This run uses the ASAP7 PDK with modified .lib files. The gates' delay, capacitance and power values were changed, so the results differ from those of the original ASAP7. The other PDK files (.lef, .gds, wire RC) are unchanged.

### config.mk
export PLATFORM = asap7
export DESIGN_NAME = atom_prefetch_unit
export DESIGN_NICKNAME = d
export VERILOG_FILES = /design/src/rtl/atom_prefetch_unit_pkg.sv /design/src/rtl/atom_prefetch_unit_fifo.sv /design/src/rtl/atom_prefetch_unit.sv
export SDC_FILE = /design/constraint.sdc
export NUM_CORES = 1
export LEC_CHECK = 0
export BUFFER_PORTS_ARGS = -buffer_cell BUFx2_ASAP7_75t_R
export CAP_MARGIN = 20
export CORE_MARGIN = 1
export CORE_UTILIZATION = 45
export CORNER = WC
export DETAILED_ROUTE_END_ITERATION = 16
export PLACE_DENSITY = 0.75
export SLEW_MARGIN = 20
export SYNTH_ARGS = -nofsm -noshare
export SYNTH_HDL_FRONTEND = slang
export SYNTH_HIERARCHICAL = 1
export SYNTH_MINIMUM_KEEP_SIZE = 0
export SYNTH_SLANG_ARGS = --single-unit
export WC_NLDM_LIB_FILES = /design/modified/asap7sc7p5t_AO_RVT_SS_nldm_211120.lib /design/modified/asap7sc7p5t_INVBUF_RVT_SS_nldm_220122.lib /design/modified/asap7sc7p5t_OA_RVT_SS_nldm_211120.lib /design/modified/asap7sc7p5t_SIMPLE_RVT_SS_nldm_211120.lib /design/modified/asap7sc7p5t_SEQ_RVT_SS_nldm_220123.lib
### constraint.sdc
# times in ps, capacitances in fF
create_clock -name clk_i -period 1290 [get_ports clk_i]
set_clock_uncertainty 10 [all_clocks]
set_input_delay 258 -clock clk_i [delete_from_list [all_inputs] [get_ports clk_i]]
set_output_delay 258 -clock clk_i [all_outputs]
set_load 5 [all_outputs]
### src/rtl/atom_prefetch_unit_pkg.sv
// Shared definitions for the Atom instruction-fetch front end.
// Holds the default reset PC, the canonical NOP word, the word-align mask
// and the FIFO entry layout used between the top level and the fetch FIFO.
package atom_prefetch_unit_pkg;

  localparam logic [31:0] RESET_PC_ADDRESS = 32'h0000_0000;
  localparam logic [31:0] NOP_INSTRUCTION  = 32'h0000_0013;
  localparam logic [31:0] WORD_ALIGN_MASK  = 32'hFFFF_FFFC;

  // One buffered fetch: the PC sits in the upper half so the entry reads as {pc, instr}
  typedef struct packed {
    logic [31:0] pc;
    logic [31:0] instr;
  } fetchEntry_t;

  function automatic logic [31:0] alignWord(input logic [31:0] addr);
    return addr & WORD_ALIGN_MASK;
  endfunction

endpackage

### src/rtl/atom_prefetch_unit_fifo.sv
// atom_sync_fifo: synchronous FIFO used as the prefetch buffer.
// Pointers carry one extra wrap bit so full and empty are distinguishable
// without a separate counter; clear wins over push and pop.
module atom_sync_fifo
  import atom_prefetch_unit_pkg::*;
#(
  parameter int WIDTH = 64,
  parameter int DEPTH = 4,
  localparam int AW   = $clog2(DEPTH)
) (
  input  logic             clk_i,
  input  logic             rst_ni,
  input  logic             clear_i,
  input  logic             push_i,
  input  logic [WIDTH-1:0] wrData_i,
  input  logic             pop_i,
  output logic [WIDTH-1:0] rdData_o,
  output logic [AW:0]      level_o,
  output logic             full_o,
  output logic             empty_o
);

  logic [WIDTH-1:0] mem_q [DEPTH];
  logic [AW:0]      wrPtr_q;
  logic [AW:0]      rdPtr_q;
  logic             doPush;
  logic             doPop;

  assign level_o  = wrPtr_q - rdPtr_q;
  assign full_o   = (level_o == (AW+1)'(DEPTH));
  assign empty_o  = (wrPtr_q == rdPtr_q);
  assign doPush   = push_i & ~full_o;
  assign doPop    = pop_i & ~empty_o;
  assign rdData_o = mem_q[rdPtr_q[AW-1:0]];

  // Pointer update; clear discards everything including a same-cycle push or pop
  always_ff @(posedge clk_i or negedge rst_ni) begin
    if (!rst_ni) begin
      wrPtr_q <= '0;
      rdPtr_q <= '0;
    end else if (clear_i) begin
      wrPtr_q <= '0;
      rdPtr_q <= '0;
    end else begin
      if (doPush) wrPtr_q <= wrPtr_q + 1'b1;
      if (doPop)  rdPtr_q <= rdPtr_q + 1'b1;
    end
  end

  // Storage write; contents need no reset because the pointers gate visibility
  always_ff @(posedge clk_i) begin
    if (doPush && !clear_i) mem_q[wrPtr_q[AW-1:0]] <= wrData_i;
  end

endmodule

### src/rtl/atom_prefetch_unit.sv
// atom_prefetch_unit: sequential instruction fetch over GHPI into a prefetch
// FIFO, presented to decode over valid/ready. Redirect flushes and restarts.
// Optional feature macro: ATOM_PREFETCH_BYPASS_EN (0-cycle latency when the
// FIFO is empty and decode is ready).
module atom_prefetch_unit
  import atom_prefetch_unit_pkg::*;
#(
  parameter int          DEPTH    = 4,
  parameter logic [31:0] RESET_PC = RESET_PC_ADDRESS
) (
  input  logic                     clk_i,
  input  logic                     rst_ni,
  output logic [31:0]              imem_addr_o,
  output logic                     imem_valid_o,
  input  logic                     imem_ack_i,
  input  logic [31:0]              imem_data_i,
  input  logic                     redirect_i,
  input  logic [31:0]              redirect_pc_i,
  output logic [31:0]              instr_o,
  output logic [31:0]              pc_o,
  output logic                     instr_valid_o,
  input  logic                     instr_ready_i,
  output logic [$clog2(DEPTH):0]   fifo_level_o
);

  logic [31:0]           fetchPc_q;
  logic [31:0]           fetchPc_d;
  logic                  xfer;
  logic                  bypassTake;
  logic                  fifoPush;
  logic                  fifoPop;
  logic                  fifoFull;
  logic                  fifoEmpty;
  fetchEntry_t           pushEntry;
  fetchEntry_t           headEntry;

  // Request only while there is room; ready from decode never feeds this
  assign imem_valid_o = rst_ni & ~fifoFull;
  assign imem_addr_o  = fetchPc_q;
  assign xfer         = imem_valid_o & imem_ack_i;

`ifdef ATOM_PREFETCH_BYPASS_EN
  assign bypassTake = fifoEmpty & xfer & ~redirect_i & instr_ready_i;
`else
  assign bypassTake = 1'b0;
`endif

  assign fifoPush        = xfer & ~redirect_i & ~bypassTake;
  assign fifoPop         = ~fifoEmpty & instr_ready_i & ~redirect_i;
  assign pushEntry.pc    = fetchPc_q;
  assign pushEntry.instr = imem_data_i;

  atom_sync_fifo #(
    .WIDTH ($bits(fetchEntry_t)),
    .DEPTH (DEPTH)
  ) u_fifo (
    .clk_i    (clk_i),
    .rst_ni   (rst_ni),
    .clear_i  (redirect_i),
    .push_i   (fifoPush),
    .wrData_i (pushEntry),
    .pop_i    (fifoPop),
    .rdData_o (headEntry),
    .level_o  (fifo_level_o),
    .full_o   (fifoFull),
    .empty_o  (fifoEmpty)
  );

  // Decode-side view: FIFO head, zeros when empty, or the live word when bypassing
  always_comb begin
    instr_valid_o = ~fifoEmpty;
    instr_o       = fifoEmpty ? '0 : headEntry.instr;
    pc_o          = fifoEmpty ? '0 : headEntry.pc;
`ifdef ATOM_PREFETCH_BYPASS_EN
    if (bypassTake) begin
      instr_valid_o = 1'b1;
      instr_o       = imem_data_i;
      pc_o          = fetchPc_q;
    end
`endif
  end

  // Next fetch address: redirect beats a transfer, otherwise hold until acked
  always_comb begin
    fetchPc_d = fetchPc_q;
    if (redirect_i)  fetchPc_d = alignWord(redirect_pc_i);
    else if (xfer)   fetchPc_d = fetchPc_q + 32'd4;
  end

  // Fetch PC register
  always_ff @(posedge clk_i or negedge rst_ni) begin
    if (!rst_ni) fetchPc_q <= RESET_PC;
    else         fetchPc_q <= fetchPc_d;
  end

endmodule

### asap7_excerpts/config.mk
# From asap7/config.mk (excerpt)
# The design's config.mk overrides what is set with ?=.
export DONT_USE_CELLS          = *x1p*_ASAP7* *xp*_ASAP7*
export DONT_USE_CELLS          += SDF* ICG*
export MIN_ROUTING_LAYER       ?= M2
export MIN_CLK_ROUTING_LAYER   ?= M4
export MAX_ROUTING_LAYER       ?= M7
### asap7_excerpts/tech.lef
# From asap7/lef/asap7_tech_1x_201209.lef (excerpt)
LAYER M1
  TYPE ROUTING ;
  DIRECTION VERTICAL ;
  PITCH 0.036 ;
  WIDTH 0.018 ;
END M1
LAYER M2
  TYPE ROUTING ;
  DIRECTION HORIZONTAL ;
  WIDTH 0.018 ;
  PITCH 0.045 0.036 ;
END M2
LAYER M3
  TYPE ROUTING ;
  DIRECTION VERTICAL ;
  PITCH 0.036 ;
  WIDTH 0.018 ;
END M3
LAYER M4
  TYPE ROUTING ;
  DIRECTION HORIZONTAL ;
  PITCH 0.048 ;
  WIDTH 0.024 ;
END M4
LAYER M5
  TYPE ROUTING ;
  DIRECTION VERTICAL ;
  PITCH 0.048 ;
  WIDTH 0.024 ;
END M5
LAYER M6
  TYPE ROUTING ;
  DIRECTION HORIZONTAL ;
  PITCH 0.064 ;
  WIDTH 0.032 ;
END M6
LAYER M7
  TYPE ROUTING ;
  DIRECTION VERTICAL ;
  PITCH 0.064 ;
  WIDTH 0.032 ;
  TYPE ROUTING ;
  DIRECTION VERTICAL ;
END M7
# From asap7/lef/asap7sc7p5t_28_R_1x_220121a.lef (excerpt)
SITE asap7sc7p5t
  CLASS CORE ;
  SIZE 0.054 BY 0.270 ;
END asap7sc7p5t
### asap7_excerpts/setRC.tcl
# From asap7/setRC.tcl (excerpt)
# Resistance in kohm and capacitance in fF, per um of wire. Final timing uses extracted values instead.
set_layer_rc -layer M2 -resistance 4.62311E-02 -capacitance 1.84542E-01
set_layer_rc -layer M3 -resistance 3.63251E-02 -capacitance 1.53955E-01
set_layer_rc -layer M4 -resistance 2.03083E-02 -capacitance 1.89434E-01
set_layer_rc -layer M5 -resistance 1.93005E-02 -capacitance 1.71593E-01
set_layer_rc -layer M6 -resistance 1.18619E-02 -capacitance 1.76146E-01
set_layer_rc -layer M7 -resistance 1.25311E-02 -capacitance 1.47030E-01
set_wire_rc -signal -resistance 3.23151E-02 -capacitance 1.73323E-01
set_wire_rc -clock -resistance 5.13971E-02 -capacitance 1.44549E-01
### asap7_excerpts/modified/cells.lib
/* modified .lib (not the original values) */
/* An excerpt, not the whole library; the values are the modified ones that the flow read. Cells:
   for some kinds of gate, the type with the most instances after synthesis of the first run. It
   also covers part of the worst setup path after synthesis of the first run. Delay tables are given
   for some arcs of that path, cut to the rows and columns near its slews and loads. Of an arc's
   conditions, only those that set its delay on the path are kept. Further tables are examples, with
   their first few index points only. Units and nominal conditions, the same in each file, are given
   once. Everything else is left out. */
/* /design/modified/asap7sc7p5t_AO_RVT_SS_nldm_211120.lib (modified) */
library (asap7sc7p5t_AO_RVT_SS_nldm_211120) {
  delay_model : table_lookup;
  capacitive_load_unit (1,ff);
  leakage_power_unit : "1pW";
  time_unit : "1ps";
  voltage_unit : "1V";
  input_threshold_pct_fall : 50;
  input_threshold_pct_rise : 50;
  nom_voltage : 0.63;
  output_threshold_pct_fall : 50;
  output_threshold_pct_rise : 50;
  slew_lower_threshold_pct_fall : 10;
  slew_lower_threshold_pct_rise : 10;
  slew_upper_threshold_pct_fall : 90;
  slew_upper_threshold_pct_rise : 90;
  lu_table_template (delay_template_7x7_x1) {
    variable_1 : input_net_transition;
    variable_2 : total_output_net_capacitance;
  }
  cell (AO21x1_ASAP7_75t_R) {
    area : 0.08748;
    leakage_power () {
      value : 1723.22;
    }
    pin (Y) {
      direction : output;
      function : "(A1 * A2) + (B)";
      timing () {
        related_pin : "A1";
        timing_sense : positive_unate;
        timing_type : combinational;
        cell_rise (delay_template_7x7_x1) {
          index_1 ("5, 10");
          index_2 ("0.72, 1.44, 2.88");
          values ( \
            "24.5304, 29.7503, 39.3674", \
            "25.7857, 31.0087, 40.6244" \
          );
        }
      }
    }
    pin (A1) {
      direction : input;
      capacitance : 0.653423;
      rise_capacitance : 0.653423;
      fall_capacitance : 0.643966;
    }
    pin (A2) {
      direction : input;
      capacitance : 0.67088;
      rise_capacitance : 0.670578;
      fall_capacitance : 0.67088;
    }
    pin (B) {
      direction : input;
      capacitance : 0.672009;
      rise_capacitance : 0.667183;
      fall_capacitance : 0.672009;
    }
  }
}
/* /design/modified/asap7sc7p5t_INVBUF_RVT_SS_nldm_220122.lib (modified) */
library (asap7sc7p5t_INVBUF_RVT_SS_nldm_211120) {
  lu_table_template (delay_template_7x7_x1) {
    variable_1 : input_net_transition;
    variable_2 : total_output_net_capacitance;
  }
  cell (BUFx2_ASAP7_75t_R) {
    area : 0.0729;
    leakage_power () {
      value : 2621.4;
    }
    pin (Y) {
      direction : output;
      function : "A";
      timing () {
        related_pin : "A";
        timing_sense : positive_unate;
        timing_type : combinational;
        cell_fall (delay_template_7x7_x1) {
          index_1 ("20, 40, 80");
          index_2 ("1.44, 2.88, 5.76");
          values ( \
            "40.5388, 46.2566, 55.9739", \
            "49.1867, 54.914, 64.5926", \
            "62.8359, 68.9427, 78.9938" \
          );
        }
      }
    }
    pin (A) {
      direction : input;
      capacitance : 0.562215;
      rise_capacitance : 0.562215;
      fall_capacitance : 0.562076;
    }
  }
  cell (INVx1_ASAP7_75t_R) {
    area : 0.04374;
    leakage_power () {
      value : 572.798;
    }
    pin (Y) {
      direction : output;
      function : "!A";
      timing () {
        related_pin : "A";
        timing_sense : negative_unate;
        timing_type : combinational;
        cell_rise (delay_template_7x7_x1) {
          index_1 ("10, 20, 40, 80");
          index_2 ("0.72, 1.44, 2.88");
          values ( \
            "15.1001, 21.1884, 33.1415", \
            "19.6209, 25.8372, 37.8171", \
            "26.0163, 34.6058, 47.6085", \
            "34.4816, 46.4419, 64.402" \
          );
        }
      }
    }
    pin (A) {
      direction : input;
      capacitance : 0.578766;
      rise_capacitance : 0.578766;
      fall_capacitance : 0.578112;
    }
  }
}
/* /design/modified/asap7sc7p5t_OA_RVT_SS_nldm_211120.lib (modified) */
library (asap7sc7p5t_OA_RVT_SS_nldm_211120) {
  lu_table_template (delay_template_7x7_x1) {
    variable_1 : input_net_transition;
    variable_2 : total_output_net_capacitance;
  }
  power_lut_template (power_template_7x7_x1) {
    variable_1 : input_transition_time;
    variable_2 : total_output_net_capacitance;
  }
  cell (OAI22x1_ASAP7_75t_R) {
    area : 0.1458;
    leakage_power () {
      value : 1927.3;
    }
    pin (Y) {
      direction : output;
      function : "(!A1 * !A2) + (!B1 * !B2)";
      timing () {
        related_pin : "B1";
        timing_sense : negative_unate;
        timing_type : combinational;
        when : "(A1 * A2 * !B2)";
        cell_rise (delay_template_7x7_x1) {
          index_1 ("40, 80");
          index_2 ("0.72, 1.44, 2.88");
          values ( \
            "29.9962, 35.9614, 46.7664", \
            "37.2852, 44.4886, 57.1979" \
          );
        }
      }
      internal_power () {
        related_pin : "B2";
        when : "(!A1 * A2 * !B1)";
        rise_power (power_template_7x7_x1) {
          index_1 ("5, 10, 20");
          index_2 ("0.72, 1.44");
          values ( \
            "0.530545, 0.532226", \
            "0.524076, 0.524935", \
            "0.518667, 0.516834" \
          );
        }
      }
    }
    pin (A1) {
      direction : input;
      capacitance : 0.937054;
      rise_capacitance : 0.929573;
      fall_capacitance : 0.937054;
    }
    pin (A2) {
      direction : input;
      capacitance : 1.06855;
      rise_capacitance : 1.06855;
      fall_capacitance : 1.06664;
    }
    pin (B1) {
      direction : input;
      capacitance : 0.855165;
      rise_capacitance : 0.855165;
      fall_capacitance : 0.852783;
    }
    pin (B2) {
      direction : input;
      capacitance : 0.986546;
      rise_capacitance : 0.986546;
      fall_capacitance : 0.976059;
    }
  }
}
/* /design/modified/asap7sc7p5t_SIMPLE_RVT_SS_nldm_211120.lib (modified) */
library (asap7sc7p5t_SIMPLE_RVT_SS_nldm_211120) {
  lu_table_template (delay_template_7x7_x1) {
    variable_1 : input_net_transition;
    variable_2 : total_output_net_capacitance;
  }
  power_lut_template (power_template_7x7_x1) {
    variable_1 : input_transition_time;
    variable_2 : total_output_net_capacitance;
  }
  cell (AND2x2_ASAP7_75t_R) {
    area : 0.08748;
    leakage_power () {
      value : 2190.71;
    }
    pin (Y) {
      direction : output;
      function : "(A * B)";
    }
    pin (A) {
      direction : input;
      capacitance : 0.474346;
      rise_capacitance : 0.474346;
      fall_capacitance : 0.463383;
    }
    pin (B) {
      direction : input;
      capacitance : 0.519811;
      rise_capacitance : 0.519281;
      fall_capacitance : 0.519811;
    }
  }
  cell (AND2x4_ASAP7_75t_R) {
    area : 0.1458;
    pin (Y) {
      direction : output;
      function : "(A * B)";
      timing () {
        related_pin : "B";
        timing_sense : positive_unate;
        timing_type : combinational;
        cell_fall (delay_template_7x7_x1) {
          index_1 ("10, 20, 40");
          index_2 ("2.88, 5.76");
          values ( \
            "42.9417, 49.8508", \
            "48.3049, 55.1917", \
            "58.848, 65.5518" \
          );
        }
      }
    }
    pin (A) {
      direction : input;
      capacitance : 1.00998;
      rise_capacitance : 1.00998;
      fall_capacitance : 0.989262;
    }
    pin (B) {
      direction : input;
      capacitance : 0.969765;
      rise_capacitance : 0.969194;
      fall_capacitance : 0.969765;
    }
  }
  cell (FAx1_ASAP7_75t_R) {
    area : 0.20412;
    leakage_power () {
      value : 2356.74;
    }
    pin (CON) {
      direction : output;
      function : "(!A * !B) + (!A * !CI) + (!B * !CI)";
      timing () {
        related_pin : "CI";
        timing_sense : negative_unate;
        timing_type : combinational;
        when : "(!A * B)";
        cell_rise (delay_template_7x7_x1) {
          index_1 ("40, 80");
          index_2 ("1.44, 2.88, 5.76");
          values ( \
            "65.6059, 91.613, 142.353", \
            "82.9964, 108.726, 159.949" \
          );
        }
      }
    }
    pin (SN) {
      direction : output;
      function : "(A * B * !CI) + (A * !B * CI) + (!A * B * CI) + (!A * !B * !CI)";
    }
    pin (A) {
      direction : input;
      capacitance : 1.54691;
      rise_capacitance : 1.54691;
      fall_capacitance : 1.54387;
    }
    pin (B) {
      direction : input;
      capacitance : 1.69259;
      rise_capacitance : 1.69165;
      fall_capacitance : 1.69259;
    }
    pin (CI) {
      direction : input;
      capacitance : 1.28441;
      rise_capacitance : 1.28018;
      fall_capacitance : 1.28441;
    }
  }
  cell (NAND2x1_ASAP7_75t_R) {
    area : 0.08748;
    leakage_power () {
      value : 1285.07;
    }
    pin (Y) {
      direction : output;
      function : "(!A) + (!B)";
      timing () {
        related_pin : "B";
        timing_sense : negative_unate;
        timing_type : combinational;
        cell_fall (delay_template_7x7_x1) {
          index_1 ("80, 160");
          index_2 ("0.72, 1.44");
          values ( \
            "39.0248, 50.9812", \
            "49.0851, 65.795" \
          );
        }
      }
      internal_power () {
        related_pin : "B";
        rise_power (power_template_7x7_x1) {
          index_1 ("5, 10, 20");
          index_2 ("0.72, 1.44");
          values ( \
            "0.154834, 0.159677", \
            "0.148475, 0.154539", \
            "0.143537, 0.146808" \
          );
        }
      }
    }
    pin (A) {
      direction : input;
      capacitance : 1.00814;
      rise_capacitance : 1.00814;
      fall_capacitance : 0.972738;
    }
    pin (B) {
      direction : input;
      capacitance : 1.00764;
      rise_capacitance : 1.00754;
      fall_capacitance : 1.00764;
    }
  }
  cell (NOR2x1_ASAP7_75t_R) {
    area : 0.08748;
    leakage_power () {
      value : 1866.49;
    }
    pin (Y) {
      direction : output;
      function : "(!A * !B)";
      timing () {
        related_pin : "A";
        timing_sense : negative_unate;
        timing_type : combinational;
        cell_rise (delay_template_7x7_x1) {
          index_1 ("5, 10, 20");
          index_2 ("0.72, 1.44, 2.88");
          values ( \
            "15.4786, 20.6402, 30.8508", \
            "17.2902, 22.4902, 32.7427", \
            "20.4264, 25.6652, 35.9801" \
          );
        }
      }
    }
    pin (A) {
      direction : input;
      capacitance : 1.01542;
      rise_capacitance : 0.986139;
      fall_capacitance : 1.01542;
    }
    pin (B) {
      direction : input;
      capacitance : 1.03211;
      rise_capacitance : 1.03211;
      fall_capacitance : 1.03025;
    }
  }
  cell (OR2x2_ASAP7_75t_R) {
    area : 0.08748;
    leakage_power () {
      value : 2437.32;
    }
    pin (Y) {
      direction : output;
      function : "(A) + (B)";
    }
    pin (A) {
      direction : input;
      capacitance : 0.41154;
      rise_capacitance : 0.404239;
      fall_capacitance : 0.41154;
    }
    pin (B) {
      direction : input;
      capacitance : 0.423534;
      rise_capacitance : 0.423534;
      fall_capacitance : 0.422659;
    }
  }
  cell (OR3x1_ASAP7_75t_R) {
    area : 0.08748;
    pin (Y) {
      direction : output;
      function : "(A) + (B) + (C)";
      timing () {
        related_pin : "B";
        timing_sense : positive_unate;
        timing_type : combinational;
        cell_fall (delay_template_7x7_x1) {
          index_1 ("20, 40, 80");
          index_2 ("1.44, 2.88, 5.76");
          values ( \
            "72.1066, 84.8366, 106.703", \
            "78.264, 90.9399, 112.829", \
            "89.1508, 102.281, 124.351" \
          );
        }
      }
    }
    pin (A) {
      direction : input;
      capacitance : 0.477786;
      rise_capacitance : 0.477786;
      fall_capacitance : 0.477142;
    }
    pin (B) {
      direction : input;
      capacitance : 0.444486;
      rise_capacitance : 0.438749;
      fall_capacitance : 0.444486;
    }
    pin (C) {
      direction : input;
      capacitance : 0.444939;
      rise_capacitance : 0.437166;
      fall_capacitance : 0.444939;
    }
  }
  cell (TIEHIx1_ASAP7_75t_R) {
    area : 0.04374;
    leakage_power () {
      value : 0.812534;
    }
    pin (H) {
      direction : output;
      function : "1";
    }
  }
  cell (XNOR2x2_ASAP7_75t_R) {
    area : 0.16038;
    leakage_power () {
      value : 3903.15;
    }
    pin (Y) {
      direction : output;
      function : "(A * B) + (!A * !B)";
      timing () {
        related_pin : "A";
        timing_sense : positive_unate;
        timing_type : combinational;
        when : "B";
        cell_rise (delay_template_7x7_x1) {
          index_1 ("5, 10");
          index_2 ("1.44, 2.88, 5.76");
          values ( \
            "34.804, 41.2271, 52.325", \
            "36.2484, 42.6737, 53.7728" \
          );
        }
      }
    }
    pin (A) {
      direction : input;
      capacitance : 1.06459;
      rise_capacitance : 1.06362;
      fall_capacitance : 1.06459;
    }
    pin (B) {
      direction : input;
      capacitance : 1.01337;
      rise_capacitance : 1.01337;
      fall_capacitance : 0.912905;
    }
  }
}
/* /design/modified/asap7sc7p5t_SEQ_RVT_SS_nldm_220123.lib (modified) */
library (asap7sc7p5t_SEQ_RVT_SS_nldm_220123) {
  lu_table_template (delay_template_7x7) {
    variable_1 : input_net_transition;
    variable_2 : total_output_net_capacitance;
  }
  power_lut_template (passive_power_template_7x1) {
    variable_1 : input_transition_time;
  }
  cell (DFFASRHQNx1_ASAP7_75t_R) {
    area : 0.37908;
    pin (QN) {
      direction : output;
      function : "IQN";
      timing () {
        related_pin : "CLK";
        timing_sense : non_unate;
        timing_type : rising_edge;
        cell_fall (delay_template_7x7) {
          index_1 ("5, 10");
          index_2 ("0.72, 1.44");
          values ( \
            "93.2005, 104.05", \
            "95.3258, 106.2" \
          );
        }
      }
    }
    pin (CLK) {
      direction : input;
      capacitance : 0.48606;
      rise_capacitance : 0.48606;
      fall_capacitance : 0.485404;
    }
    pin (D) {
      direction : input;
      capacitance : 0.591148;
      rise_capacitance : 0.591148;
      fall_capacitance : 0.584296;
    }
    pin (RESETN) {
      direction : input;
      capacitance : 0.788508;
      rise_capacitance : 0.788508;
      fall_capacitance : 0.785194;
    }
    pin (SETN) {
      direction : input;
      capacitance : 1.14958;
      rise_capacitance : 1.14958;
      fall_capacitance : 1.14901;
    }
    ff (IQN,IQNN) {
      clear : "!SETN";
      clocked_on : "CLK";
      next_state : "!D";
      preset : "!RESETN";
    }
  }
  cell (DFFHQNx1_ASAP7_75t_R) {
    area : 0.2916;
    leakage_power () {
      value : 3588.99;
    }
    pin (QN) {
      direction : output;
      function : "IQN";
    }
    pin (CLK) {
      direction : input;
      capacitance : 0.500235;
      rise_capacitance : 0.500155;
      fall_capacitance : 0.500235;
      internal_power () {
        when : "(!D * !QN)";
        fall_power (passive_power_template_7x1) {
          index_1 ("5, 10");
          values ( \
            "0.518997, 0.516579" \
          );
        }
      }
    }
    pin (D) {
      direction : input;
      capacitance : 0.587693;
      rise_capacitance : 0.587693;
      fall_capacitance : 0.580896;
    }
    ff (IQN,IQNN) {
      clocked_on : "CLK";
      next_state : "!D";
    }
  }
}
Results with the modified .lib:
=== Use of the excerpt's cells after synthesis of the first run ===
{| class="wikitable"
|+ Cells by type
! library cell !! number !! total area (um^2)
|-
| NAND2x1 || 326 || 28.518
|-
| DFFHQNx1 || 256 || 74.650
|-
| OAI22x1 || 256 || 37.325
|-
| INVx1 || 109 || 4.768
|-
| AO21x1 || 92 || 8.048
|-
| BUFx2 || 89 || 6.488
|-
| AND2x2 || 87 || 7.611
|-
| OR2x2 || 68 || 5.949
|-
| DFFASRHQNx1 || 36 || 13.647
|-
| XNOR2x2 || 21 || 3.368
|-
| OR3x1 || 18 || 1.575
|-
| NOR2x1 || 4 || 0.350
|-
| TIEHIx1 || 2 || 0.087
|-
| FAx1 || 1 || 0.204
|-
| AND2x4 || 1 || 0.146
|-
| types not in the excerpt (26) || 269 || 35.109
|-
| all cells || 1635 || 227.842
|}

=== Slew, load and delay along the worst setup path after synthesis of the first run ===
OpenSTA, ideal clock, no wires.

* Path type: register to register
* Launch clock arrival: 0.0 ps

{| class="wikitable"
|+ Arc by arc
! library cell !! timing arc !! edge in and out !! input slew (ps) !! fanout !! load (fF) !! arc delay (ps) !! output arrival (ps)
|-
| DFFASRHQNx1 || CLK->QN || rise->fall || 0.0 || 1 || 0.65 || 90.1 || 90.1
|-
| BUFx3 || A->Y || fall->fall || 39.6 || 7 || 4.30 || 53.0 || 143.0
|-
| INVx1 || A->Y || fall->rise || 27.3 || 4 || 2.15 || 35.1 || 178.1
|-
| BUFx2 || A->Y || rise->rise || 47.9 || 10 || 8.48 || 76.9 || 255.1
|-
| NAND2x1 || B->Y || rise->fall || 80.8 || 1 || 1.28 || 48.5 || 303.6
|-
| FAx1 || CI->CON || fall->rise || 56.0 || 2 || 1.99 || 82.4 || 386.0
|-
| FAx1 || CON->SN || rise->fall || 133.7 || 1 || 0.56 || 50.5 || 436.5
|-
| BUFx2 || A->Y || fall->fall || 65.2 || 6 || 5.16 || 71.6 || 508.1
|-
| AND2x2 || A->Y || fall->fall || 41.8 || 2 || 1.64 || 64.9 || 573.0
|-
| AND2x4 || B->Y || fall->fall || 25.1 || 1 || 2.41 || 49.9 || 622.9
|-
| BUFx12f || A->Y || fall->fall || 21.2 || 5 || 8.46 || 38.2 || 661.2
|-
| BUFx12f || A->Y || fall->fall || 18.8 || 10 || 14.07 || 41.1 || 702.2
|-
| BUFx12f || A->Y || fall->fall || 24.8 || 13 || 11.01 || 41.7 || 743.9
|-
| OR3x1 || B->Y || fall->fall || 21.7 || 8 || 3.62 || 91.0 || 834.9
|-
| OR2x4 || B->Y || fall->fall || 66.0 || 4 || 2.79 || 95.1 || 930.0
|-
| INVx1 || A->Y || fall->rise || 35.2 || 2 || 1.18 || 29.6 || 959.5
|-
| BUFx2 || A->Y || rise->rise || 34.9 || 8 || 5.49 || 60.3 || 1019.8
|-
| AND4x1 || D->Y || rise->rise || 54.8 || 2 || 1.16 || 83.1 || 1102.9
|-
| BUFx3 || A->Y || rise->rise || 46.3 || 10 || 7.40 || 60.9 || 1163.8
|-
| BUFx2 || A->Y || rise->rise || 51.1 || 10 || 10.08 || 84.3 || 1248.1
|-
| NAND2x1 || B->Y || rise->fall || 94.4 || 1 || 0.85 || 43.2 || 1291.3
|-
| OAI22x1 || B1->Y || fall->rise || 65.1 || 1 || 0.59 || 33.3 || 1324.6
|}

* Arrival time: 1324.6 ps
* Required time: 1244.2 ps
* Slack: -80.5 ps

Results with the modified .lib:
==> run_results.csv, run 1 <==
group,metric,value,unit
finish,syn_to_final_growth,8.20,%
global_routing,grt_first_pass_wirelength,7.58,mm
power,p_sw_frac,0.276,
critical_path,crit_path_max_fanout,44,
critical_path,cp_data_arrival_time,985,ps
critical_path,worstSetupStartpointType,"register",
power,switching_power,0.000191,W
place,hpwl,3.11,mm
global_routing,grt.total_usage,0.0983,
finish,layout_commonest_cell,"NAND2x1",
synthesis,syn_area_per_cell,0.139,um^2
critical_path,critPathRequiredTime,1022,ps
global_routing,grt_max_degree,92,
global_routing,grt-ovfl-total,0,
power,ir_drop,1.00,mV
min_path,min_from,"u_fifo/mem_q[1][55]$_DFFE_PP_",
place,port_buffers,165,
die,pin_count,170,
power,p_per_area,2820,nW/um^2
drt,wl,5.00,mm
critical_path,crit_start,"u_fifo/rdPtr_q[0]$_DFFE_PN0P_",
synthesis,synth_warnings,33,
sta,fmax,798,MHz
clocking,cts_root_buffer,"BUFx8",
die,core_area,503,um^2
clocking,clkTransAtPathRegs,31,ps
clocking,clkLatencyLatePin,163,ps
clocking,cts.sinks,292,
critical_path,crit_type,"reg -> out",
critical_path,worst-r2r-setup-slack,76,ps
sta,report.final.hold_viol_count,0,
finish,diodes,0,
power,leakage,3610,nW
synthesis,syn_inst,1635,
critical_path,worstSetupEndpointType,"output pin",
synthesis,synth-seq-cells,292,
critical_path,cpMostUsedCell,"BUFx2",
clocking,postCtsHoldBufs,0,
place,post-place-cells,1901,
min_path,hp-class,"reg -> reg",
drt,first_pass_iters,4,
synthesis,synth-compound-area-share,0.278,
sta,final_max_slew_viol_count,0,
clocking,cts_made_buffers,17,
power,clockPowerShare,0.234,
clocking,h-tree-depth,1,
critical_path,r2r_start,"u_fifo/rdPtr_q[0]$_DFFE_PN0P_",
sta,post-route-period-util,0.971,
place,place_area,235,um^2
clocking,clock_path_buffers,3,
sta,period_minus_slack,1253,ps
global_routing,grt_pass1_vias,14044,
sta,setup_viol,0,
drt,wl_per_cell,2.56,um
die,initial_utilization,0.453,
die,die_h,24.5,um
power,sequentialPowerShare,0.495,
finish,final_cell_mix,"326 x NAND2x1, 256 x OAI22x1, 256 x DFFHQNx1, 177 x BUFx2, 104 x INVx1",
status,status,"completed",
finish,drive_gt1_frac,0.296,
finish,final_util,0.490,
sta,maxSlewHeadroom,0.186,
critical_path,max_stage_delay,138,ps
clocking,cts_tree,"built",
synthesis,yosysUniqueCellTypes,41,
power,combPwrFrac,0.271,
synthesis,synth_simple_gate_area_frac,0.217,
die,dieArea,600,um^2
synthesis,synth_comb_area_leader,"compound AO/OA/AOI/OAI gates",
drt,viasPerCell,7.86,
finish,nFillCells,2481,
drt,vias,15345,
job,max_cap_violations,0,
synthesis,synth_area,228,um^2
synthesis,synthAdderAreaFrac,0.000896,
finish,fin_nets,1845,
drt,drc_errors,0,
critical_path,crit_chain,"INVx4 -> NAND2x1 -> FAx1 -> BUFx2 -> NAND3x2 -> INVx2 -> INVx5 -> BUFx12f -> AND2x2 -> BUFx2",
synthesis,synthXorXnorAreaFrac,0.0162,
drt,drtIter0Drc,296,
sta,worst_slew_pin_slew,260,ps
critical_path,cpMaxStageDelayCell,"FAx1",
die,rows,83,
finish,final_area,247,um^2
drt,postRouteAntennaNets,0,
synthesis,seq_area_frac_synth,0.388,
place,gp_congestion,0.533,
power,p_int,0.000499,W
die,die_w,24.5,um
finish,final_cells,1952,
==> synthesized netlist by cell type, drive strengths merged <==
master / instances / area [um^2]
AND5: 1 / 0.117
XNOR2: 21 / 3.37
OA21: 6 / 0.612
AO31: 1 / 0.233
TIEHI: 2 / 0.0875
OAI22: 256 / 37.3
OR5: 8 / 0.962
BUF: 151 / 17.7
NAND3: 2 / 0.321
OR4: 21 / 2.23
OA211: 67 / 7.81
NOR2: 4 / 0.350
AOI21: 2 / 0.233
AND2: 88 / 7.76
TIELO: 1 / 0.0437
FA: 1 / 0.204
AO22: 3 / 0.394
DFFASRHQN: 36 / 13.6
XOR2: 2 / 0.321
AOI211: 1 / 0.175
AND4: 4 / 0.408
OAI21: 72 / 8.40
DFFHQN: 256 / 74.6
AO21: 92 / 8.05
OR2: 70 / 6.18
AND3: 11 / 0.962
NOR3: 1 / 0.160
NAND2: 326 / 28.5
OR3: 18 / 1.57
INV: 110 / 4.86
AO221: 1 / 0.146
==> metrics by stage <==
step / setup slack, ps / hold WS, ps / setup TNS [ps] / total power, W
3_3_place_gp: 106 / 78.1 / 0 / 0.000531
4_1_cts: 3.46 / 78.8 / 0 / 0.000691
2_1_floorplan: -2.64 / 75.1 / -143 / 0.000515
3_5_place_dp: 88.8 / 78.9 / 0 / 0.000536
6_report: 37.4 / 78.3 / 0 / 0.000694
5_1_grt: -5.81 / 80.4 / -24.8 / 0.000711
==> per-layer routing <==
metal / vias up / part of all wire / GRT usage / wire length [um]
M1: 5821 / - / - / -
M6: 0 / 0 / 0 / 0
M2: 8590 / 0.39 / 0.233 / 1930
M5: 0 / 0.028 / 0.0161 / 138
M3: 810 / 0.50 / 0.207 / 2500
M4: 124 / 0.087 / 0.0212 / 433
M7: - / 0 / 0 / 0
==> layout make-up <==
type                            count  area [um^2]  area share
Clock buffer                       23         5.66      0.0229
Clock inverter                      7         1.05     0.00426
Inverter                          110         5.03      0.0204
Multi-Input combinational cell   1079          117       0.474
Sequential cell                   292         88.3       0.358
Tap cell                          166         4.84      0.0196
Tie cell                           46         2.01     0.00816
Timing Repair Buffer              228         22.6      0.0918
Timing Repair inverter              1       0.0583    0.000237
==> timing repair <==
action	4_1_cts	5_1_grt
cloned	1	0
setup endpoints to repair	42	42
setup buffers	0	4
pin swaps	0	1
resized for setup	4	2
==> power by group through the flow <==
stage,registers (W),logic [W],clock network [W]
floorplan,0.000349,0.000166,0
global route,0.000346,0.000195,0.000170
finish,0.000343,0.000188,0.000163
detailed placement,0.000353,0.000183,0
CTS,0.000344,0.000184,0.000163
global placement,0.000351,0.000180,0
==> state kept, by name (all words and copies together) (netlist names) <==
signal and flops:
u_fifo/wrPtr_q 3, u_fifo/rdPtr_q 3, imem_addr_o 30, u_fifo/mem_q 256
==> worst paths after layout <==
kind                                            endpoint  depth (start not counted)
setup / recovery                             instr_o[29]                         10
hold / removal             u_fifo/mem_q[1][55]$_DFFE_PP_                          1
setup reg to reg           u_fifo/mem_q[2][37]$_DFFE_PP_                         12
hold reg to reg            u_fifo/mem_q[1][55]$_DFFE_PP_                          1
max in group asynchronous     imem_addr_o[6]$_DFFE_PN0P_                          2
min in group asynchronous    imem_addr_o[25]$_DFFE_PN0P_                          1
==> critical path: cells and delay by family, from the launching register on <==
kind	cells	cell delay, ps
buffers and inverters	6	345
and+or+nand+nor	3	172
adders and majority gates	1	138
DFF	1	133
==> kinds of logic (layout without fill, tap and decap cells) <==
group           count (synthesis)  after routing
xor+xnor                       23             23
buf+inv                       261            369
flops                         292            292
compound gates                501            501
fa+ha+maj                       1              1
other cells                     3             46
simple gates                  554            554
Power figures use the tool's default switching activity.
==> run 2, diff against run 1 <==
Settings changed: SYNTH_HIERARCHICAL 1 to unset, SYNTH_MINIMUM_KEEP_SIZE 0 to unset.
Results with the modified .lib:
==> run_results.csv, run 2 <==
group,metric,value,unit
sta,rsz0062_at_grt,"false",
critical_path,crit_type,"reg -> out",
die,core_area,447,um^2
place,port_buffers,163,
finish,diodes,0,
job,max_cap_violations,0,
sta,fmax,867,MHz
drt,vias,15241,
power,finalPower,0.000926,W
die,die_w,23.3,um
die,pin_count,170,
finish,final_util,0.503,
synthesis,synth-seq-cells,284,
finish,largest_reg_flops,248,
drt,wl,4.83,mm
synthesis,syn_area_per_cell,0.126,um^2
global_routing,grt_pass1_vias,13611,
sta,worst_slew_pin_slew,247,ps
clocking,cts_tree,"built",
clocking,clkLatencyLatePin,189,ps
clocking,cts-resized-gates,0,
global_routing,grt.total_usage,0.106,
clocking,postCtsHoldBufs,0,
critical_path,cp_data_arrival_time,885,ps
drt,first_pass_iters,4,
sta,setup_viol,0,
synthesis,synthTopCellsByArea,"DFFHQNx1 35%, AO21x1 8.4%, OA211x2 8.0%",
clocking,clock_path_buffers,3,
drt,viasPerCell,7.88,
drt,drc_errors,0,
finish,layout_commonest_cell,"DFFHQNx1",
critical_path,cpMaxStageDelayCell,"BUFx5",
synthesis,synth_area,204,um^2
drt,wl_m4,573,um
global_routing,grt_max_degree,105,
drt,routedLengthm2,1.74,mm
sta,setup_tns,0,ps
drt,drtIter0Drc,318,
clocking,cts.sinks,284,
drt,wl_per_cell,2.50,um
sta,maxSlewHeadroom,0.229,
die,die_h,23.3,um
finish,fin_nets,1822,
finish,nFillCells,2253,
min_path,hp-class,"in -> async",
critical_path,critPathRequiredTime,1022,ps
critical_path,worstSetupStartpointType,"register",
power,p_per_area,4120,nW/um^2
critical_path,cpMostUsedCell,"BUFx2",
sta,post-route-period-util,0.894,
synthesis,async_flop_share,0.127,
finish,syn_to_final_growth,10.2,%
synthesis,seq_area_frac_synth,0.422,
die,dieArea,542,um^2
synthesis,yosysUniqueCellTypes,38,
sta,period_minus_slack,1153,ps
synthesis,synth_most_common_cell,"DFFHQNx1",
finish,final_cell_mix,"248 x DFFHQNx1, 196 x AO21x1, 196 x BUFx2, 192 x INVx1, 139 x OA211x2",
clocking,clkTransAtPathRegs,30,ps
place,hpwl,2.92,mm
sta,report.final.hold_viol_count,0,
power,ir_drop,1.71,mV
die,initial_utilization,0.456,
synthesis,synth_top_area_cell,"DFFHQNx1",
synthesis,synth_warnings,1,
synthesis,synth_top_cell_area_share,0.355,
clocking,cts_root_buffer,"BUFx4",
place,place_area,214,um^2
synthesis,ys.flop_type,"DFFHQNx1",
drt,postRouteAntennaNets,0,
status,status,"completed",
critical_path,crit_path_max_fanout,53,
place,gp_congestion,0.555,
critical_path,crit_chain,"BUFx5 -> XNOR2x2 -> INVx1 -> OR3x1 -> BUFx2 -> OA21x2 -> BUFx2",
global_routing,grt-ovfl-total,0,
finish,final_area,225,um^2
critical_path,worstSetupEndpointType,"output pin",
synthesis,syn_inst,1621,
synthesis,synth_commonest_cells,"248 x DFFHQNx1, 196 x AO21x1, 195 x INVx1, 141 x BUFx2, 139 x OA211x2",
clocking,cts_made_buffers,36,
global_routing,grt_first_pass_wirelength,7.25,mm
clocking,h-tree-depth,2,
finish,drive_gt1_frac,0.343,
clocking,cts_setup_buffers,0,
power,leakage,2970,nW
critical_path,max_stage_delay,130,ps
drt,dr_wl_m3,2.36,mm
die,rows,78,
sta,final_max_slew_viol_count,0,
run 2: cell types whose count changed after synthesis, sizes merged, moves of 72 or more:
cell   before  now
AND3       11  128
NAND2     326  134
OAI22     256    0
AO21       92  196
OA211      67  139
OA21        6  129
INV       110  196
run 2: final cells by class:
class                           count  area (um^2)  share of cell area
Timing Repair Buffer              203         17.4              0.0775
Clock buffer                       58         7.63              0.0339
Inverter                          196         8.72              0.0388
Tie cell                           40         1.75             0.00779
Multi-Input combinational cell    991         98.2               0.437
Tap cell                          156         4.55              0.0203
Clock inverter                      5        0.437             0.00195
Sequential cell                   284         86.0               0.383
run 2: report_power, final:
| group | internal [W] | switching, W |
|---|---|---|
| clock | 0.0000921 | 0.0000801 |
| combinational | 0.000217 | 0.000151 |
| sequential | 0.000345 | 0.0000365 |
run 2: worst max-delay path: cells and delay by family (launching register included):
family / cells / cell delay [ps]
AO/OA/AOI/OAI: 1 / 77
buffers and inverters: 4 / 341
XOR/XNOR: 1 / 99
AND/OR/NAND/NOR: 1 / 50
flip-flops: 1 / 118
run 2: path summary, 6_finish.rpt:
path	start	slack (ps)	depth (start not counted)	endpoint
max in group asynchronous	rst_ni	960	4	imem_addr_o[3]$_DFFE_PN0P_
hold / removal	rst_ni	60	1	imem_addr_o[24]$_DFFE_PN0P_
setup reg to reg	u_fifo.wrPtr_q[0]$_DFFE_PN0P_	371	7	u_fifo.mem_q[0][28]$_DFFE_PP_
min in group clk_i	u_fifo.mem_q[0][40]$_DFFE_PP_	84	1	u_fifo.mem_q[0][40]$_DFFE_PP_
setup / recovery	u_fifo.wrPtr_q[0]$_DFFE_PN0P_	137	7	instr_o[10]
hold reg to reg	u_fifo.mem_q[0][40]$_DFFE_PP_	84	1	u_fifo.mem_q[0][40]$_DFFE_PP_
run 2: metal layers:
metal | GRT usage | share of wire | up-vias
M7 | 0 | 0 | -
M6 | 0 | 0.00021 | 0
M5 | 0.0274 | 0.032 | 2
M4 | 0.0270 | 0.12 | 161
M3 | 0.218 | 0.49 | 1074
M2 | 0.242 | 0.36 | 8285
M1 | - | - | 5719
run 2: per-stage QoR:
step	setup WS, ps	instances	hold WS (ps)
floorplan	410	1659	82.3
global placement	233	1859	84.5
detailed placement	230	1861	85.2
CTS	120	1924	48.2
global route	91.4	1933	40.6
finish	137	1933	60.0
run 2: cell families (layout without fill, tap and decap cells):
family,after synthesis,after routing,synth area share
AOI/OAI and AO/OA,567,567,0.292
xor gates and xnor gates,10,10,0.00787
adders and majority gates,1,1,0.00100
buffers and inverters,344,462,0.0965
DFF,284,284,0.422
other,2,40,0.000429
and+or+nand+nor,413,413,0.181
==> run 3, diff against run 2 <==
Settings changed: ABC_AREA set to 1.
Results with the modified .lib:
==> run_results.csv, run 3 <==
group,metric,value,unit
status,status,"completed",
global_routing,grt.total_usage,0.0988,
drt,vias,15110,
global_routing,grt-ovfl-total,0,
sta,period_minus_slack,1036,ps
place,place_area,228,um^2
die,die_w,24.1,um
sta,layout_setup_ws,254,ps
power,switching_power,0.000424,W
critical_path,critPathRequiredTime,1022,ps
sta,setup_viol,0,
die,pin_count,170,
die,dieArea,581,um^2
drt,viasPerCell,7.51,
global_routing,grt_max_degree,126,
clocking,cts.sinks,284,
drt,wl_m4,479,um
clocking,cts_made_buffers,17,
sta,hold_ws,107,ps
clocking,clkLatencyLatePin,164,ps
sta,report.final.hold_viol_count,0,
synthesis,async_flop_share,0.127,
power,clockPowerShare,0.132,
synthesis,ys.flop_type,"DFFHQNx1",
power,ir_drop,2.64,mV
sta,rsz0062_at_grt,"false",
clocking,h-tree-depth,1,
finish,largest_reg_flops,248,
finish,final_cell_mix,"442 x AOI21x1, 324 x AO21x1, 282 x INVx1, 248 x DFFHQNx1, 166 x BUFx2",
finish,final_area,237,um^2
clocking,clkTransAtPathRegs,31,ps
synthesis,synth_most_common_cell,"AOI21x1",
die,initial_utilization,0.457,
drt,postRouteAntennaNets,0,
die,rows,81,
drt,drc_errors,0,
drt,wl_per_cell,2.39,um
sta,fmax,966,MHz
place,port_buffers,163,
sta,worst_slew_pin_slew,289,ps
place,hpwl,2.93,mm
sta,setup_tns,0,ps
drt,drtIter0Drc,271,
synthesis,synth_commonest_cells,"442 x AOI21x1, 324 x AO21x1, 284 x INVx1, 248 x DFFHQNx1, 116 x BUFx2",
critical_path,worstSetupStartpointType,"register",
finish,fin_nets,1911,
power,combPwrFrac,0.492,
drt,first_pass_iters,4,
sta,maxSlewHeadroom,0.0959,
job,max_cap_violations,0,
sta,final_max_slew_viol_count,0,
place,post-place-cells,1976,
sta,post-route-period-util,0.803,
drt,wl,4.80,mm
finish,drive_gt1_frac,0.160,
power,p_sw_frac,0.363,
synthesis,synth-seq-cells,284,
place,dp_slack,354,ps
critical_path,crit_path_max_fanout,44,
drt,dr_wl_m3,2.43,mm
finish,diodes,0,
synthesis,syn_area_per_cell,0.125,um^2
drt,routedLengthm2,1.77,mm
place,gp_congestion,0.527,
die,core_area,482,um^2
critical_path,worstSetupEndpointType,"output pin",
power,p_per_area,4920,nW/um^2
critical_path,crit_chain,"BUFx5 -> INVx4 -> BUFx10 -> BUFx24 -> AO21x1 -> AOI21x1 -> BUFx2",
global_routing,grt_pass1_vias,14163,
synthesis,synth_warnings,1,
clocking,clock_path_buffers,3,
critical_path,cpMaxStageDelayCell,"DFFASRHQNx1",
clocking,cts_setup_buffers,0,
critical_path,cp_data_arrival_time,768,ps
synthesis,seq_area_frac_synth,0.391,
clocking,postCtsHoldBufs,0,
power,p_int,0.000741,W
min_path,hp-class,"reg -> reg",
synthesis,synth_top_area_cell,"DFFHQNx1",
synthesis,synthTopCellsByArea,"DFFHQNx1 33%, AOI21x1 23%, AO21x1 13%",
critical_path,crit_type,"reg -> out",
global_routing,grt_first_pass_wirelength,7.47,mm
clocking,cts_root_buffer,"BUFx8",
power,sequentialPowerShare,0.377,
clocking,cts_tree,"built",
critical_path,max_stage_delay,138,ps
synthesis,yosysUniqueCellTypes,35,
synthesis,syn_inst,1753,
finish,syn_to_final_growth,7.92,%
clocking,cts-resized-gates,0,
synthesis,synth_top_cell_area_share,0.329,
die,die_h,24.1,um
synthesis,synth_area,220,um^2
finish,layout_commonest_cell,"AOI21x1",
finish,final_cells,2011,
power,leakage,3110,nW
==> run 3: per-stage QoR <==
step	util	power, W
after global routing	0.493	0.00121
after global placement	0.473	0.00101
after detailed placement	0.473	0.00102
final	0.493	0.00117
after CTS	0.486	0.00116
after floorplan	-	0.000935
==> run 3: cells by family after synthesis <==
logic type | count (synthesis) | synth area share
adder cells (fa/ha/maj) | 1 | 0.000928
buffers and inverters | 449 | 0.119
XOR/XNOR | 25 | 0.0182
AND/OR/NAND/NOR | 177 | 0.0764
other | 2 | 0.000398
flip-flops | 284 | 0.391
AO/OA/AOI/OAI | 815 | 0.394
==> run 3: worst paths after layout <==
check	startpoint	endpoint	slack, ps	cells after the start
hold reg to reg	u_fifo.mem_q[0][34]$_DFFE_PP_	u_fifo.mem_q[0][34]$_DFFE_PP_	107	3
min in group asynchronous	rst_ni	imem_addr_o[10]$_DFFE_PN0P_	154	2
setup / recovery	u_fifo.rdPtr_q[0]$_DFFE_PN0P_	pc_o[7]	254	7
max in group asynchronous	rst_ni	imem_addr_o[18]$_DFFE_PN0P_	1056	2
hold / removal	u_fifo.mem_q[0][34]$_DFFE_PP_	u_fifo.mem_q[0][34]$_DFFE_PP_	107	3
setup reg to reg	u_fifo.wrPtr_q[0]$_DFFE_PN0P_	u_fifo.mem_q[3][28]$_DFFE_PP_	308	13
==> run 3: area by class of cell <==
type | count | area, um^2
Fill cell | 2408 | 244
Multi-Input combinational cell | 1018 | 108
Sequential cell | 284 | 86.0
Timing Repair Buffer | 195 | 18.5
Inverter | 285 | 12.6
Clock buffer | 22 | 5.47
Tap cell | 162 | 4.72
Tie cell | 40 | 1.75
Clock inverter | 5 | 0.656
==> run 3: per-layer routing <==
layer / global-route usage / share of wire
M2: 0.228 / 0.37
M3: 0.212 / 0.51
M4: 0.0218 / 0.10
M5: 0.0163 / 0.025
M6: 0 / 0
M7: 0 / 0
==> run 3: critical path, delay by kind of cell, from the launching register on <==
kind	cells	cell delay [ps]
DFF	1	138
buffers and inverters	5	336
AOI/OAI and AO/OA	2	80
==> run 3: power by group through the flow <==
stage | logic, W | registers [W] | clock network [W]
finish | 0.000574 | 0.000440 | 0.000154
global route | 0.000599 | 0.000445 | 0.000161
CTS | 0.000569 | 0.000440 | 0.000155
detailed placement | 0.000568 | 0.000450 | 0
global placement | 0.000562 | 0.000448 | 0
floorplan | 0.000500 | 0.000434 | 0
